`src/rtl/uart_pkg.sv`:
```
// Shared types and constants for the buffered UART transmitter.
package uart_pkg;

  typedef enum logic [2:0] {
    IDLE,
    START,
    DATA,
    PARITY,
    STOP
  } uart_state_t;

  localparam int   UART_DATA_BITS  = 8;
  localparam logic UART_IDLE_LEVEL = 1'b1;

  function automatic logic even_parity(input logic [UART_DATA_BITS-1:0] b);
    return ^b;
  endfunction

endpackage

```
`src/rtl/uart_sync_fifo.sv`:
```
// Single-clock FIFO with first-word fall-through read data.
// A push while full is still written when a pop happens in the same cycle.
module uart_sync_fifo #(
  parameter int DEPTH = 16,
  parameter int WIDTH = 8
) (
  input  logic                       clk,
  input  logic                       reset,
  input  logic                       push,
  input  logic                       pop,
  input  logic [WIDTH-1:0]           din,
  output logic [WIDTH-1:0]           dout,
  output logic                       full,
  output logic                       empty,
  output logic [$clog2(DEPTH):0]     count
);

  localparam int AW = $clog2(DEPTH);
  localparam logic [AW-1:0] PTR_ONE  = AW'(1);
  localparam logic [AW:0]   CNT_ONE  = (AW+1)'(1);
  localparam logic [AW:0]   CNT_FULL = (AW+1)'(DEPTH);

  logic [WIDTH-1:0] mem [DEPTH];
  logic [AW-1:0]    wr_ptr;
  logic [AW-1:0]    rd_ptr;
  logic             wr_en;
  logic             rd_en;

  assign full  = (count == CNT_FULL);
  assign empty = (count == '0);
  assign wr_en = push & (~full | pop);
  assign rd_en = pop & ~empty;
  assign dout  = mem[rd_ptr];

  // NOTE: sequential state uses non-blocking assignments so every register
  // samples pre-edge values regardless of statement order.
  always_ff @(posedge clk) begin
    if (reset) begin
      wr_ptr <= '0;
      rd_ptr <= '0;
      count  <= '0;
    end else begin
      if (wr_en) wr_ptr <= wr_ptr + PTR_ONE;
      if (rd_en) rd_ptr <= rd_ptr + PTR_ONE;
      case ({wr_en, rd_en})
        2'b10:   count <= count + CNT_ONE;
        2'b01:   count <= count - CNT_ONE;
        default: count <= count;
      endcase
    end
  end

  // NOTE: the storage array has no reset; empty/count gate every read, so
  // stale contents are never observed and the array can map to plain RAM.
  always_ff @(posedge clk) begin
    if (wr_en) mem[wr_ptr] <= din;
  end

endmodule

```
`src/rtl/uart_tx_fifo.sv`:
```
// Buffered UART transmitter: CPU pushes bytes into a FIFO that is serialised
// LSB-first on txd. Define UART_TX_PARITY_EN for 8E1 frames (default 8N1).
module uart_tx_fifo
  import uart_pkg::*;
#(
  parameter int DEPTH        = 16,
  parameter int CLKS_PER_BIT = 16
) (
  input  logic                      clk,
  input  logic                      reset,
  input  logic                      _uart_in,
  input  logic [UART_DATA_BITS-1:0] data,
  output logic                      txd,
  output logic                      do_ready,
  output logic                      tx_busy,
  output logic                      overflow
);

  localparam int AW = $clog2(DEPTH);
  localparam int BW = (CLKS_PER_BIT > 1) ? $clog2(CLKS_PER_BIT) : 1;
  localparam int IW = $clog2(UART_DATA_BITS);

  localparam logic [BW-1:0] BAUD_LAST = BW'(CLKS_PER_BIT - 1);
  localparam logic [BW-1:0] BAUD_ONE  = BW'(1);
  localparam logic [IW-1:0] LAST_BIT  = IW'(UART_DATA_BITS - 1);
  localparam logic [IW-1:0] BIT_ONE   = IW'(1);
  localparam logic [AW:0]   CNT_ONE   = (AW+1)'(1);
  localparam logic [AW:0]   CNT_FULL  = (AW+1)'(DEPTH);

  uart_state_t               state, state_nxt;
  logic [BW-1:0]             baud, baud_nxt;
  logic [IW-1:0]             bit_idx, bit_nxt;
  logic [UART_DATA_BITS-1:0] shift, shift_nxt;
  logic                      txd_nxt;
  logic                      baud_done;

  logic                      push_req;
  logic                      push_ok;
  logic                      pop;
  logic [UART_DATA_BITS-1:0] fifo_dout;
  logic                      fifo_full;
  logic                      fifo_empty;
  logic [AW:0]               fifo_count;
  logic [AW:0]               count_nxt;

`ifdef UART_TX_PARITY_EN
  logic parity_q, parity_nxt;
`endif

  assign push_req  = ~_uart_in;
  // Full is judged before the pop, yet a same-cycle pop frees the slot.
  assign push_ok   = push_req & (~fifo_full | pop);
  assign baud_done = (baud == BAUD_LAST);
  assign tx_busy   = (state != IDLE) | ~fifo_empty;

  uart_sync_fifo #(
    .DEPTH (DEPTH),
    .WIDTH (UART_DATA_BITS)
  ) u_fifo (
    .clk   (clk),
    .reset (reset),
    .push  (push_ok),
    .pop   (pop),
    .din   (data),
    .dout  (fifo_dout),
    .full  (fifo_full),
    .empty (fifo_empty),
    .count (fifo_count)
  );

  // do_ready is registered from the post-edge occupancy so it never lags a fill.
  always_comb begin
    count_nxt = fifo_count;
    if (push_ok & ~pop)      count_nxt = fifo_count + CNT_ONE;
    else if (~push_ok & pop) count_nxt = fifo_count - CNT_ONE;
  end

  // NOTE: every output of this block gets a default first, so no path leaves
  // a signal unassigned and no latch is inferred; blocking '=' is correct here.
  always_comb begin
    state_nxt = state;
    baud_nxt  = baud;
    bit_nxt   = bit_idx;
    shift_nxt = shift;
    txd_nxt   = txd;
    pop       = 1'b0;
`ifdef UART_TX_PARITY_EN
    parity_nxt = parity_q;
`endif
    case (state)
      IDLE: begin
        baud_nxt = '0;
        txd_nxt  = UART_IDLE_LEVEL;
        if (!fifo_empty) begin
          pop       = 1'b1;
          shift_nxt = fifo_dout;
          state_nxt = START;
          txd_nxt   = 1'b0;
`ifdef UART_TX_PARITY_EN
          parity_nxt = even_parity(fifo_dout);
`endif
        end
      end
      START: begin
        if (baud_done) begin
          baud_nxt  = '0;
          bit_nxt   = '0;
          state_nxt = DATA;
          txd_nxt   = shift[0];
        end else begin
          baud_nxt = baud + BAUD_ONE;
        end
      end
      DATA: begin
        if (baud_done) begin
          baud_nxt  = '0;
          shift_nxt = shift >> 1;
          if (bit_idx == LAST_BIT) begin
`ifdef UART_TX_PARITY_EN
            state_nxt = PARITY;
            txd_nxt   = parity_q;
`else
            state_nxt = STOP;
            txd_nxt   = UART_IDLE_LEVEL;
`endif
          end else begin
            bit_nxt = bit_idx + BIT_ONE;
            txd_nxt = shift[1];
          end
        end else begin
          baud_nxt = baud + BAUD_ONE;
        end
      end
`ifdef UART_TX_PARITY_EN
      PARITY: begin
        if (baud_done) begin
          baud_nxt  = '0;
          state_nxt = STOP;
          txd_nxt   = UART_IDLE_LEVEL;
        end else begin
          baud_nxt = baud + BAUD_ONE;
        end
      end
`endif
      STOP: begin
        if (baud_done) begin
          baud_nxt = '0;
          if (!fifo_empty) begin
            pop       = 1'b1;
            shift_nxt = fifo_dout;
            state_nxt = START;
            txd_nxt   = 1'b0;
`ifdef UART_TX_PARITY_EN
            parity_nxt = even_parity(fifo_dout);
`endif
          end else begin
            state_nxt = IDLE;
            txd_nxt   = UART_IDLE_LEVEL;
          end
        end else begin
          baud_nxt = baud + BAUD_ONE;
        end
      end
      default: begin
        state_nxt = IDLE;
        baud_nxt  = '0;
        txd_nxt   = UART_IDLE_LEVEL;
      end
    endcase
  end

  always_ff @(posedge clk) begin
    if (reset) begin
      state    <= IDLE;
      baud     <= '0;
      bit_idx  <= '0;
      shift    <= '0;
      txd      <= UART_IDLE_LEVEL;
      do_ready <= 1'b1;
      overflow <= 1'b0;
    end else begin
      state    <= state_nxt;
      baud     <= baud_nxt;
      bit_idx  <= bit_nxt;
      shift    <= shift_nxt;
      txd      <= txd_nxt;
      do_ready <= (count_nxt != CNT_FULL);
      if (push_req & fifo_full & ~pop) overflow <= 1'b1;
    end
  end

`ifdef UART_TX_PARITY_EN
  always_ff @(posedge clk) begin
    if (reset) parity_q <= 1'b0;
    else       parity_q <= parity_nxt;
  end
`endif

endmodule

```
`config.mk`:
```
export PLATFORM = asap7
export DESIGN_NAME = uart_tx_fifo
export DESIGN_NICKNAME = d
export VERILOG_FILES = /design/src/rtl/uart_pkg.sv /design/src/rtl/uart_sync_fifo.sv /design/src/rtl/uart_tx_fifo.sv
export SDC_FILE = /design/constraint.sdc
export NUM_CORES = 1
export LEC_CHECK = 0
export ABC_AREA = 1
export BUFFER_PORTS_ARGS = -buffer_cell BUFx4_ASAP7_75t_R
export CORE_ASPECT_RATIO = 0.75
export CORE_MARGIN = 1.5
export CORE_UTILIZATION = 60
export CORNER = BC
export CTS_CLUSTER_DIAMETER = 20
export DETAILED_ROUTE_END_ITERATION = 10
export PLACE_DENSITY = 0.79
export SETUP_SLACK_MARGIN = 20.0
export SKIP_LAST_GASP = 1
export SYNTH_ARGS = -nofsm -noshare
export SYNTH_HDL_FRONTEND = slang
export SYNTH_SLANG_ARGS = --single-unit
export TNS_END_PERCENT = 5
```
`constraint.sdc`:
```
# times in ps, capacitances in fF
create_clock -name clk -period 428 [get_ports clk]
set_clock_uncertainty 10 [all_clocks]
set_input_delay 21.4 -clock clk [delete_from_list [all_inputs] [get_ports clk]]
set_output_delay 21.4 -clock clk [all_outputs]
set_load 0.5 [all_outputs]
```
### Word level (Yosys, flattened, before mapping)

Memories as Yosys holds them, arrays and structs flattened. A register that Yosys moved wholly into a read port is not among the register bits.
Index checks and enable logic that the tools add are counted.

* add/subtract/negate cells: 6
* $mul: 0
* div/mod/pow operators: 0
* order comparisons: 0
* equality and inequality tests: 15
* shift-type cells: 0
* mux-type cells: 31
* bitwise operators: 15
* reduce and logical (&&, ||, !) cells: 12

Operator list (count)
* 3-bit 2-to-1 mux: 8
* 8-bit 2-to-1 mux: 3
* 8-bit case mux with 3 select lines: 1
* 4-bit by 1-bit adder with 4-bit output (second input constant): 3
* 2-bit != test (second input constant): 6
* 3-bit case mux with 4 select lines: 1
* 1-bit 2-to-1 mux: 10
* 5-bit 2-to-1 mux: 2
* 5-bit case mux with 2 select lines: 1
* 4-bit 2-to-1 mux: 2
* 1-bit AND: 7
* 3-bit == test (second input constant): 2
* 1-bit NOT: 6
* 3-bit case mux with 2 select lines: 1
* 3-bit AND reduction: 2
* 3-bit nonzero test: 2
* 3-bit OR reduction: 2
* 5-bit by 1-bit adder with 5-bit output (second input constant): 1
* 5-bit == test (second input constant): 1
* 5-bit zero test: 1
* 5-bit != test (second input constant): 1
* 5-bit AND reduction: 1
* 5-bit by 1-bit subtractor with 5-bit output (second input constant): 1
* 4-bit == test (second input constant): 1
* other kinds (11): 13

* register bits: 34
* latch bits: 0
* RAM bits: 128
* ROM bits: 0
* input bits: 11
* output and inout bits: 4
* word-level logic and storage cells: 90
* memories kept: 1

Memory list
* u_fifo.mem: words 16, width 8, read ports 1, clocked after Yosys merged registers in 1, wr ports 1, RTL line uart_sync_fifo.sv:23 `logic [WIDTH-1:0] mem [DEPTH];`

### Logic depth before layout (Yosys ltp)

Gate-level depths: netlist of the first run.

* depth in word-level cells: 11
* depth in mapped cells: 12
* depth with buffers taken out: 10

### Cells and area by module

From an unflattened synthesis of the first run, not the netlist that was laid out.

* cell total of the unflattened synthesis: 904
* area, all modules: 120.518 um^2

By module, submodules not included
* uart_sync_fifo: times used 1, cells an instance 752, area each 102.031 um^2, sequential area each 42.282 um^2
* uart_tx_fifo: times used 1, cells an instance 152, area each 18.487 um^2, sequential area each 6.124 um^2

### Least setup slack after synthesis of the first run

OpenSTA, ideal clock, no wires.

* kind: register to register
* from: register u_fifo.count[0]
* to: memory u_fifo.mem[15][6]
* library setup time: 15.1 ps
* arrival time: 244.7 ps
* required time: 402.9 ps
* slack: 158.3 ps
* cell stages (with the launch flop): 12
* buffers on the path: 2
* clock period less this slack: 269.7 ps
* cells stage by stage: DFFHQNx1 > NAND2x2 > NOR2x2 > AOI21x1 > NAND2x2 > AO21x1 > BUFx6f > NOR2x2 > NAND2x2 > BUFx6f > NAND2x1 > OA21x2

* cells in the longest elaborated chain, start to end: 9
* elaborated cells between the ends (all ways): 11
* classes of those cells: 1 x eq/ne; 5 x mux; 4 x bitwise; 1 x reduce/logical

Ends and longest elaborated chain
* start: declaration: RTL line uart_sync_fifo.sv:15 `output logic [$clog2(DEPTH):0] count`
* start signal: assignment: RTL line uart_sync_fifo.sv:46 `2'b10: count <= count + CNT_ONE;`
* start signal: assignment: RTL line uart_sync_fifo.sv:47 `2'b01: count <= count - CNT_ONE;`
* start signal: assignment: RTL line uart_sync_fifo.sv:48 `default: count <= count;`
* 5-bit zero test: RTL line uart_sync_fifo.sv:30 `assign empty = (count == '0);`
* 1-bit 2-to-1 mux: RTL line uart_tx_fifo.sv:94, uart_tx_fifo.sv:148
* 1-bit 2-to-1 mux: RTL line uart_tx_fifo.sv:146 `if (baud_done) begin`
* 1-bit case mux with 2 select lines: RTL line uart_tx_fifo.sv:90 `case (state)`
* 1-bit OR *: RTL line uart_sync_fifo.sv:31, uart_tx_fifo.sv:52
* 1-bit AND: RTL line uart_tx_fifo.sv:52 `assign push_ok = push_req & (~fifo_full | pop);`
* 1-bit AND *: RTL line uart_sync_fifo.sv:31 `assign wr_en = push & (~full | pop);`
* 1-bit 2-to-1 mux *: RTL line uart_sync_fifo.sv:56 `if (wr_en) mem[wr_ptr] <= din;`
* 1-bit 2-to-1 mux (implied by the code) *: RTL line uart_sync_fifo.sv:56
* end: declaration: RTL line uart_sync_fifo.sv:23

Mark *: on every way between the ends. The rest lies on a longest branch, timed or not.

### Worst setup path in the final report of the first run

* from: register baud[0]
* to: memory u_fifo.mem[9][6]

* cells in the longest elaborated chain, start to end: 8

Ends and longest elaborated chain
* start: declaration: RTL line uart_tx_fifo.sv:31 `logic [BW-1:0] baud, baud_nxt;`
* start signal: assignment: RTL line uart_tx_fifo.sv:183 `baud <= baud_nxt;`
* 4-bit == test *: RTL line uart_tx_fifo.sv:53 `assign baud_done = (baud == BAUD_LAST);`
* 1-bit 2-to-1 mux *: RTL line uart_tx_fifo.sv:146
* 1-bit case mux with 2 select lines *: RTL line uart_tx_fifo.sv:90
* 1-bit OR *: RTL line uart_sync_fifo.sv:31, uart_tx_fifo.sv:52
* 1-bit AND: RTL line uart_tx_fifo.sv:52
* 1-bit AND *: RTL line uart_sync_fifo.sv:31
* 1-bit 2-to-1 mux *: RTL line uart_sync_fifo.sv:56
* 1-bit 2-to-1 mux (implied by the code) *: RTL line uart_sync_fifo.sv:56

Marked as above.

==> metrics, run 1 <==
# IOs=15; Final Net Count=between 900 and 1000; minimum clock period=between 300 and 400 ps; Post-Syn Instances=around 940; register share of total power=between 30% and 40%; fraction of registers with async set/reset=0%; Most used DFF post-synth=DFFHQNx1; Max Fanout on Critical Path=23; CTS clock-pin slew for the worst setup and hold paths=13 ps; startpoint types=flop; hold path depth=7; Routed WL=2.29 mm; synth warn=1; clock root buffer=BUFx4; Yosys reg bits=between 150 and 200; DP Wirelength=1.42 mm; chip width=19.5 um; Clk network pwr share=between 20% and 30%; critical path arrival=~370 ps; fin util=between 60% and 70%; setup TNS=0 ps; Worst Setup End Kind=flop; maximum VDD drop=around 13 mV; Synth top area share=between 30% and 40%; drt pass-1 iters=3; Slew HR=roughly half; core area=about 200 um2; power per cell area=between 15000 and 20000 nW/um2; clk buf depth=2; DR vias=approximately 8100; Initial Utilization=between 60% and 70%; Sw Pwr=a little under 0.0009 W; Via density=around 7.8; largest net degree at the start of global routing=65; ratio of cells with drive above 1 in the final layout=between 20 and 25%; Final Hold Fails=0; most common cell in the synthesized netlist=AO21x1; wire per inst=between 2 and 2.5 um; global-route wire length before repair=~3.6 mm; Synth top cells by count=AO21x1, NAND2x1, DFFHQNx1, OA21x2, BUFx2; final worst-path cycle share=76.7%; WP data required=473 ps; Num Clock Sinks=around 170; outcome=finished, final reports clean; Worst R2R Path Depth=9; CTS tree=done; final worst setup slack=99.6 ps; Overall Power=about 0.0025 W; Die Ht=roughly 15 um; input/output buffers=14; CTS buffer count=17; critical path type=reg -> reg; RSZ-0062 raised after global routing=false; Post-Syn Area=122 um2; Slew @ Worst Pin=163 ps; final setup fails=0; Max Cap Viol=0; all-layer global routing usage=a little under a tenth; Final Max Slew Viols=0; leakage=between 80 and 90 nW; starting DRC count in detailed routing=240; Max Clk Rate=3040 MHz; Hold Crit Class=in -> reg; Remaining DRCs=0; Synth area leader=DFFHQNx1; Hold Worst Slack=between 1.5 and 2 ps; postcts setup bufs=0; Switching Fraction=a little over a third; synth-to-layout area growth=5.26%; pre-CTS WS=between 100 and 150 ps; CTS H-Tree Depth=4; Synth Net Count=~950; Seq/Total Area, Yosys=about two fifths; design internal power=approximately 0.0016 W; logic gate share of total power=41.1%; largest cells by area after synthesis=DFFHQNx1, AO21x1, NAND2x1; ANT nets after route=0; total grt overflow=0; clock insertion delay at the later pin of the skew report=between 60 and 70 ps; Placer Congestion=approximately 0.55; Avg Synthesized Cell Area=about 0.13 um2; Die Area=between 200 and 300 um2; vias in the first global route=around 7100; Std-Cell Rows=45; # diodes=0; post-synth cell types=27
## path summary, 6_finish.rpt
path / from / end / slack (ps)
setup / recovery: baud[0] / u_fifo.mem[9][6] / 100
setup reg to reg: baud[0] / u_fifo.mem[9][6] / 100
hold reg to reg: txd / txd / 27
hold / removal: _uart_in / do_ready / 2
## flip-flops by register name (all words and copies together) (netlist names), named ones only
| signal | cells |
|---|---|
| u_fifo.mem | 128 |
| shift | 8 |
| u_fifo.count | 5 |
| baud | 4 |
| u_fifo.rd_ptr | 4 |
| u_fifo.wr_ptr | 4 |
| bit_idx | 3 |
| state | 3 |
| do_ready | 1 |
| overflow | 1 |
| txd | 1 |
## power by group through the flow
stage                     sequential [W]  clock (W)  combinational, W
after global placement          0.000899          0           0.00101
after floorplan                 0.000887          0          0.000946
after global routing            0.000885   0.000617           0.00107
after CTS                       0.000879   0.000601           0.00103
after detailed placement        0.000899          0           0.00102
final                           0.000879   0.000599           0.00103
## kinds of logic after synthesis
family                    share of synthesized area, %
AOI/OAI and AO/OA                                 28.3
xor gates and xnor gates                         0.524
buffers and inverters                             6.54
DFF                                               39.5
and+or+nand+nor                                   25.1
## cell type report
type                            count  area [um2]
Timing Repair Buffer               43        3.78
Clock buffer                       26        5.41
Sequential cell                   166        48.4
Fill cell                        1007        71.3
Tap cell                           90        2.62
Inverter                           47        2.08
Clock inverter                      6       0.554
Multi-Input combinational cell    660        66.0
## per-stage QoR
step                instance area, um2  std cells
floorplan                          122        943
CTS                                129       1038
global placement                   121        985
finish                             129       1038
detailed placement                 121        985
global route                       129       1038
## worst max-delay path: stages (launching register included)
cell and delay [ps]:
DFFHQNx1 49, NOR2x1 17, NAND2x1 18, OAI21x1 20
NAND2x2 27, AO21x1 48, NOR3x2 48, BUFx6f 32
AO21x1 25, NAND2x1 8
## repair_timing
item                                   in CTS  in global routing
resized for setup                           0                  0
hold buffers                               21                  0
endpoints found under the hold margin     154                  0
## layout by cell type (no fill, tap or decap), types with 3 or more instances in the layout
master,n
AO21x1,170
NAND2x1,169
DFFHQNx1,166
OA21x2,118
INVx1,45
OAI21x1,40
NAND3x1,35
NOR2x1,34
AND3x1,31
BUFx2,23
AOI21x1,18
BUFx10,16
NAND2x2,15
BUFx4,15
AND2x2,8
BUFx3,6
NOR2x2,4
XOR2x2,4
INVx5,4
NOR3x1,3
AOI211x1,3
BUFx4f,3
BUFx24,3
## per-layer routing
| metal | wire, um | up-vias | track usage, % | share of wire (%) |
|---|---|---|---|---|
| M7 | 0 | - | 0 | 0 |
| M6 | 0 | 0 | 0 | 0 |
| M5 | 31 | 0 | 1.80 | 1.4 |
| M4 | 217 | 39 | 2.14 | 9.5 |
| M3 | 1050 | 395 | 17.5 | 46 |
| M2 | 984 | 4505 | 24.4 | 43 |
| M1 | - | 3140 | - | - |
Note: power is estimated with default switching activity, not from simulation.
==> run 2: changes to the inputs <==
- clock period: 428 -> 320 ps (I/O delays scaled with it)
==> metrics, run 2 (synthesized netlist as in run 1, its figures left out) <==
Hold Crit Class=in -> reg; Crit path max-delay family=simple AND/OR/NAND/NOR gates; final worst setup slack=25.3 ps; Remaining DRCs=0; Die Area=300 um2; Routed WL=2.21 mm; Max Clk Rate=around 3400 MHz; # IOs=15; power per cell area=26100 nW/um2; drt pass-1 iters=3; wire per inst=~2.1 um; Crit path buffers/inverters=1; CTS clock-pin slew for the worst setup and hold paths=15 ps; Layout Cell Area excl Fill=between 100 and 150 um2; Max Fanout on Critical Path=16; RSZ-0062 raised after global routing=true; # diodes=0; global-route wire length before repair=between 3 and 4 mm; core area=200 um2; WP data required=~360 ps; clk buf depth=2; Slew HR=a little under three fifths; input/output buffers=14; final worst-path cycle share=92.1%; CTS buffer count=17; Num Clock Sinks=around 170; Initial Utilization=61.2%; Critical Path Slowest Stage Cell=DFFHQNx1; Final Net Count=just under 1000; vias in the first global route=between 7000 and 8000; most common cell after layout, fill and taps aside=AO21x1; most frequent cells in the layout=AO21x1, NAND2x1, DFFHQNx1, OA21x2, INVx1; critical path type=reg -> reg; biggest regs=u_fifo.mem x128, shift x8, u_fifo.count x5; startpoint types=flop; Slew @ Worst Pin=between 100 and 150 ps; Final Max Slew Viols=0; synth-to-layout area growth=6.84%; CTS H-Tree Depth=4; Placer Congestion=roughly 0.57; post-CTS sizing=0; final setup fails=0; max reg flops=around 130; CTS tree=done; slowest cell delay on critical path=approximately 53 ps; minimum clock period=just under 300 ps; ratio of cells with drive above 1 in the final layout=between 20% and 30%; DP Wirelength=1.44 mm; critical path arrival=~340 ps; Via density=~7.6; # fillers=about 960; Die Ht=approximately 15 um; chip width=approximately 20 um; Worst Setup End Kind=flop; ANT nets after route=0; clock root buffer=BUFx4; clock insertion delay at the later pin of the skew report=66 ps; Final Hold Fails=0; outcome=finished, final reports clean; maximum VDD drop=14.2 mV; starting DRC count in detailed routing=~150; Biggest register=u_fifo.mem; Max Cap Viol=0; largest net degree at the start of global routing=65; pre-CTS WS=between 15 and 20 ps; leakage=86.8 nW; Std-Cell Rows=45; total grt overflow=0; worst path cell trace=NAND2x2, INVx1, NAND2x1, NOR2x1, AO21x1, NOR2x2, NAND2x2, NAND2x1, OA21x2; setup TNS=0 ps; DR vias=between 7000 and 8000; Placed Area=122 um2; all-layer global routing usage=under 10%
[run 2: path summary, 6_finish.rpt]
path / from / end / slack, ps / cells past startpoint
setup / recovery: u_fifo.count[3] / u_fifo.mem[0][6] / 25 / 9
hold / removal: data[7] / u_fifo.mem[4][7] / 6 / 4
setup reg to reg: u_fifo.count[3] / u_fifo.mem[0][6] / 25 / 9
hold reg to reg: txd / txd / 28 / 1
[run 2: metal layers]
layer	track usage [%]	routed length [um]	part of all wire (%)	up-vias
M1	-	-	-	3172
M2	23.4	953	43	4360
M3	16.7	1010	45	391
M4	2.27	217	9.8	35
M5	1.72	32	1.4	2
M6	0	3	0.14	0
M7	0	0	0	-
[run 2: cell type report]
type / instances / area (um2) / share of cell area, %
flip-flops and latches: 166 / 48.4 / 37.0
clock inverters: 5 / 0.467 / 0.357
multi-input cells: 660 / 66.0 / 50.5
repair buffers: 59 / 5.28 / 4.04
clock buffers: 27 / 5.92 / 4.53
well taps: 90 / 2.62 / 2.01
inverters: 47 / 2.08 / 1.59
[run 2: power by group]
| group | internal (W) | switching [W] | total (W) |
|---|---|---|---|
| Clock | 0.000533 | 0.000316 | 0.000849 |
| Sequential | 0.00106 | 0.000110 | 0.00117 |
| Combinational | 0.000659 | 0.000740 | 0.00140 |
| Total | 0.00225 | 0.00117 | 0.00342 |
[run 2: metrics by stage]
step / power (W) / hold WS, ps / util (%) / std cells
global placement: 0.00257 / 26.6 / 61.1 / 995
CTS: 0.00342 / 7.60 / 65.1 / 1049
finish: 0.00342 / 6.13 / 65.4 / 1054
floorplan: 0.00245 / 23.4 / - / 943
global route: 0.00351 / 6.80 / 65.4 / 1054
detailed placement: 0.00258 / 27.0 / 61.1 / 995
[run 2: timing repair]
item / CTS / global route
endpoints found under the setup margin: 0 / 70
setup buffers: 0 / 5
hold buffers: 22 / 0
endpoints found under the hold margin: 157 / 0
[run 2: tightest hold or removal path, cell delays in order]
cell and delay [ps]:
BUFx2 10, BUFx4 17, BUFx2 28, OA21x2 22
==> run 3: changes to the inputs <==
- CORE_MARGIN: 1.5 -> 1
- clock period: 320 -> 295 ps (I/O delays scaled with it)
==> metrics, run 3 (synthesized netlist as in run 1, its figures left out) <==
fin util=between 60% and 70%; Final Max Slew Viols=0; synth-to-layout area growth=7.05%; total grt overflow=0; clk buf depth=2; core area=roughly 200 um2; Final Net Count=964; r2r startpoint=u_fifo.count[3]; Slew HR=between 60% and 70%; biggest regs=u_fifo.mem x128, shift x8, u_fifo.count x5; Max Clk Rate=3700 MHz; Overall Power=between 0.003 and 0.004 W; reg2reg setup slack=around 25 ps; # IOs=15; Via density=a little under 8; wire per inst=between 2 and 2.5 um; DP Wirelength=about 1.4 mm; critical path arrival=314 ps; chip width=~18 um; Die Ht=~14 um; Final Hold Fails=0; clock insertion delay at the later pin of the skew report=64 ps; Remaining DRCs=0; DR vias=between 8000 and 9000; slowest cell delay on critical path=between 50 and 60 ps; critical path type=reg -> reg; GRT Max-Usage Layer=M2; M2 GRT Util=between 20 and 30%; power per cell area=28000 nW/um2; hold path depth=4; Hold Worst Slack=approximately 2.7 ps; Std-Cell Rows=45; Biggest register=u_fifo.mem; most frequent cells in the layout=NAND2x1, AO21x1, DFFHQNx1, OA21x2, INVx1; Routed WL=~2.3 mm; leakage=87.2 nW; grt M4 use=under 10%; Hold Crit Endpoint=shift[3]; # diodes=0; all-layer global routing usage=between 10% and 20%; setup TNS=0 ps; Worst R2R Path Depth=11; Die Area=around 270 um2; vias in the first global route=7058; starting DRC count in detailed routing=slightly above 200; RSZ-0062 raised after global routing=true; ANT nets after route=0; Hold Crit Class=in -> reg; final setup fails=0; input/output buffers=14; global-route wire length before repair=3.55 mm; M3 Resource Use GR=between 15 and 20%; Max Cap Viol=0; largest net degree at the start of global routing=65; Max Fanout on Critical Path=8; drt pass-1 iters=4; CTS tree=done; WP data required=around 340 ps; Worst Setup End Kind=flop; Worst Min Path Start=reset; outcome=finished, final reports clean; maximum VDD drop=between 15 and 20 mV; Initial Utilization=between 60% and 70%; startpoint types=flop; final worst-path cycle share=about nine tenths; Num Clock Sinks=~170; R2R Path End=u_fifo.mem[13][2]; ratio of cells with drive above 1 in the final layout=between 20% and 30%; minimum clock period=approximately 270 ps; CTS H-Tree Depth=4; CTS clock-pin slew for the worst setup and hold paths=roughly 14 ps; CTS buffer count=17; worst path cell trace=NAND2x2, INVx1, NAND2x1, NOR2x1, AO21x2, BUFx6f, NOR2x2, BUFx6f, NAND2x2, NAND2x1, OA21x2; # fillers=1000; Placer Congestion=~0.60; clock root buffer=BUFx4; Slew @ Worst Pin=about 120 ps; Critical Path Slowest Stage Cell=DFFHQNx2; max reg flops=approximately 130
-- run 3: repair_timing --
action	in CTS	in global routing
pin swaps	1	4
setup endpoints to repair	32	110
gates cloned	0	4
setup buffers	0	3
gates resized for setup	2	7
hold endpoints to repair	157	1
hold buffers	21	1
-- run 3: stage by stage --
step / cells / cell area [um2] / worst slack (ps)
final: 1055 / 131 / 24.9
after global routing: 1055 / 131 / 14.7
after CTS: 1047 / 130 / 19.4
after detailed placement: 995 / 122 / 13.8
after global placement: 995 / 122 / 16.1
after floorplan: 943 / 122 / 25.3
-- run 3: layer usage --
| layer | vias up | wire (um) | share of wire, % |
|---|---|---|---|
| M4 | 25 | 229 | 10 |
| M1 | 3179 | - | - |
| M2 | 4524 | 952 | 42 |
| M3 | 432 | 1040 | 46 |
| M5 | 3 | 25 | 1.1 |
| M6 | 2 | 0 | 0 |
| M7 | - | 0 | 0 |
-- run 3: where the power goes --
group	total, W	internal (W)	switching [W]
registers	0.00127	0.00115	0.000120
clock network	0.000881	0.000537	0.000343
logic	0.00152	0.000715	0.000805
total	0.00367	0.00240	0.00127
-- run 3: cell type report --
cell class / count / area (um2) / share of cell area [%]
repair buffers: 57 / 5.25 / 4.01
multi-input cells: 664 / 66.6 / 50.8
clock buffers: 25 / 5.50 / 4.19
flip-flops and latches: 166 / 48.4 / 37.0
well taps: 90 / 2.62 / 2.00
clock inverters: 6 / 0.539 / 0.412
inverters: 47 / 2.08 / 1.59
-- run 3: worst max path at each step --
stage | slack [ps] | end | from | depth (start not counted)
after CTS | 19 | u_fifo.wr_ptr[3] | baud[0] | 10
after global placement | 16 | u_fifo.mem[15][3] | u_fifo.count[0] | 9
after detailed placement | 14 | u_fifo.mem[15][3] | u_fifo.count[0] | 9
after floorplan | 25 | u_fifo.mem[15][6] | u_fifo.count[0] | 11
final | 25 | u_fifo.mem[13][2] | u_fifo.count[3] | 11
after global routing | 15 | u_fifo.mem[13][2] | u_fifo.count[3] | 11
-- run 3: worst max-delay path: cells and delay by family (launching register included) --
family | cells | cell delay [ps]
AND/OR/NAND/NOR | 6 | 98
flip-flops | 1 | 53
AO/OA/AOI/OAI | 2 | 48
buffers and inverters | 3 | 45
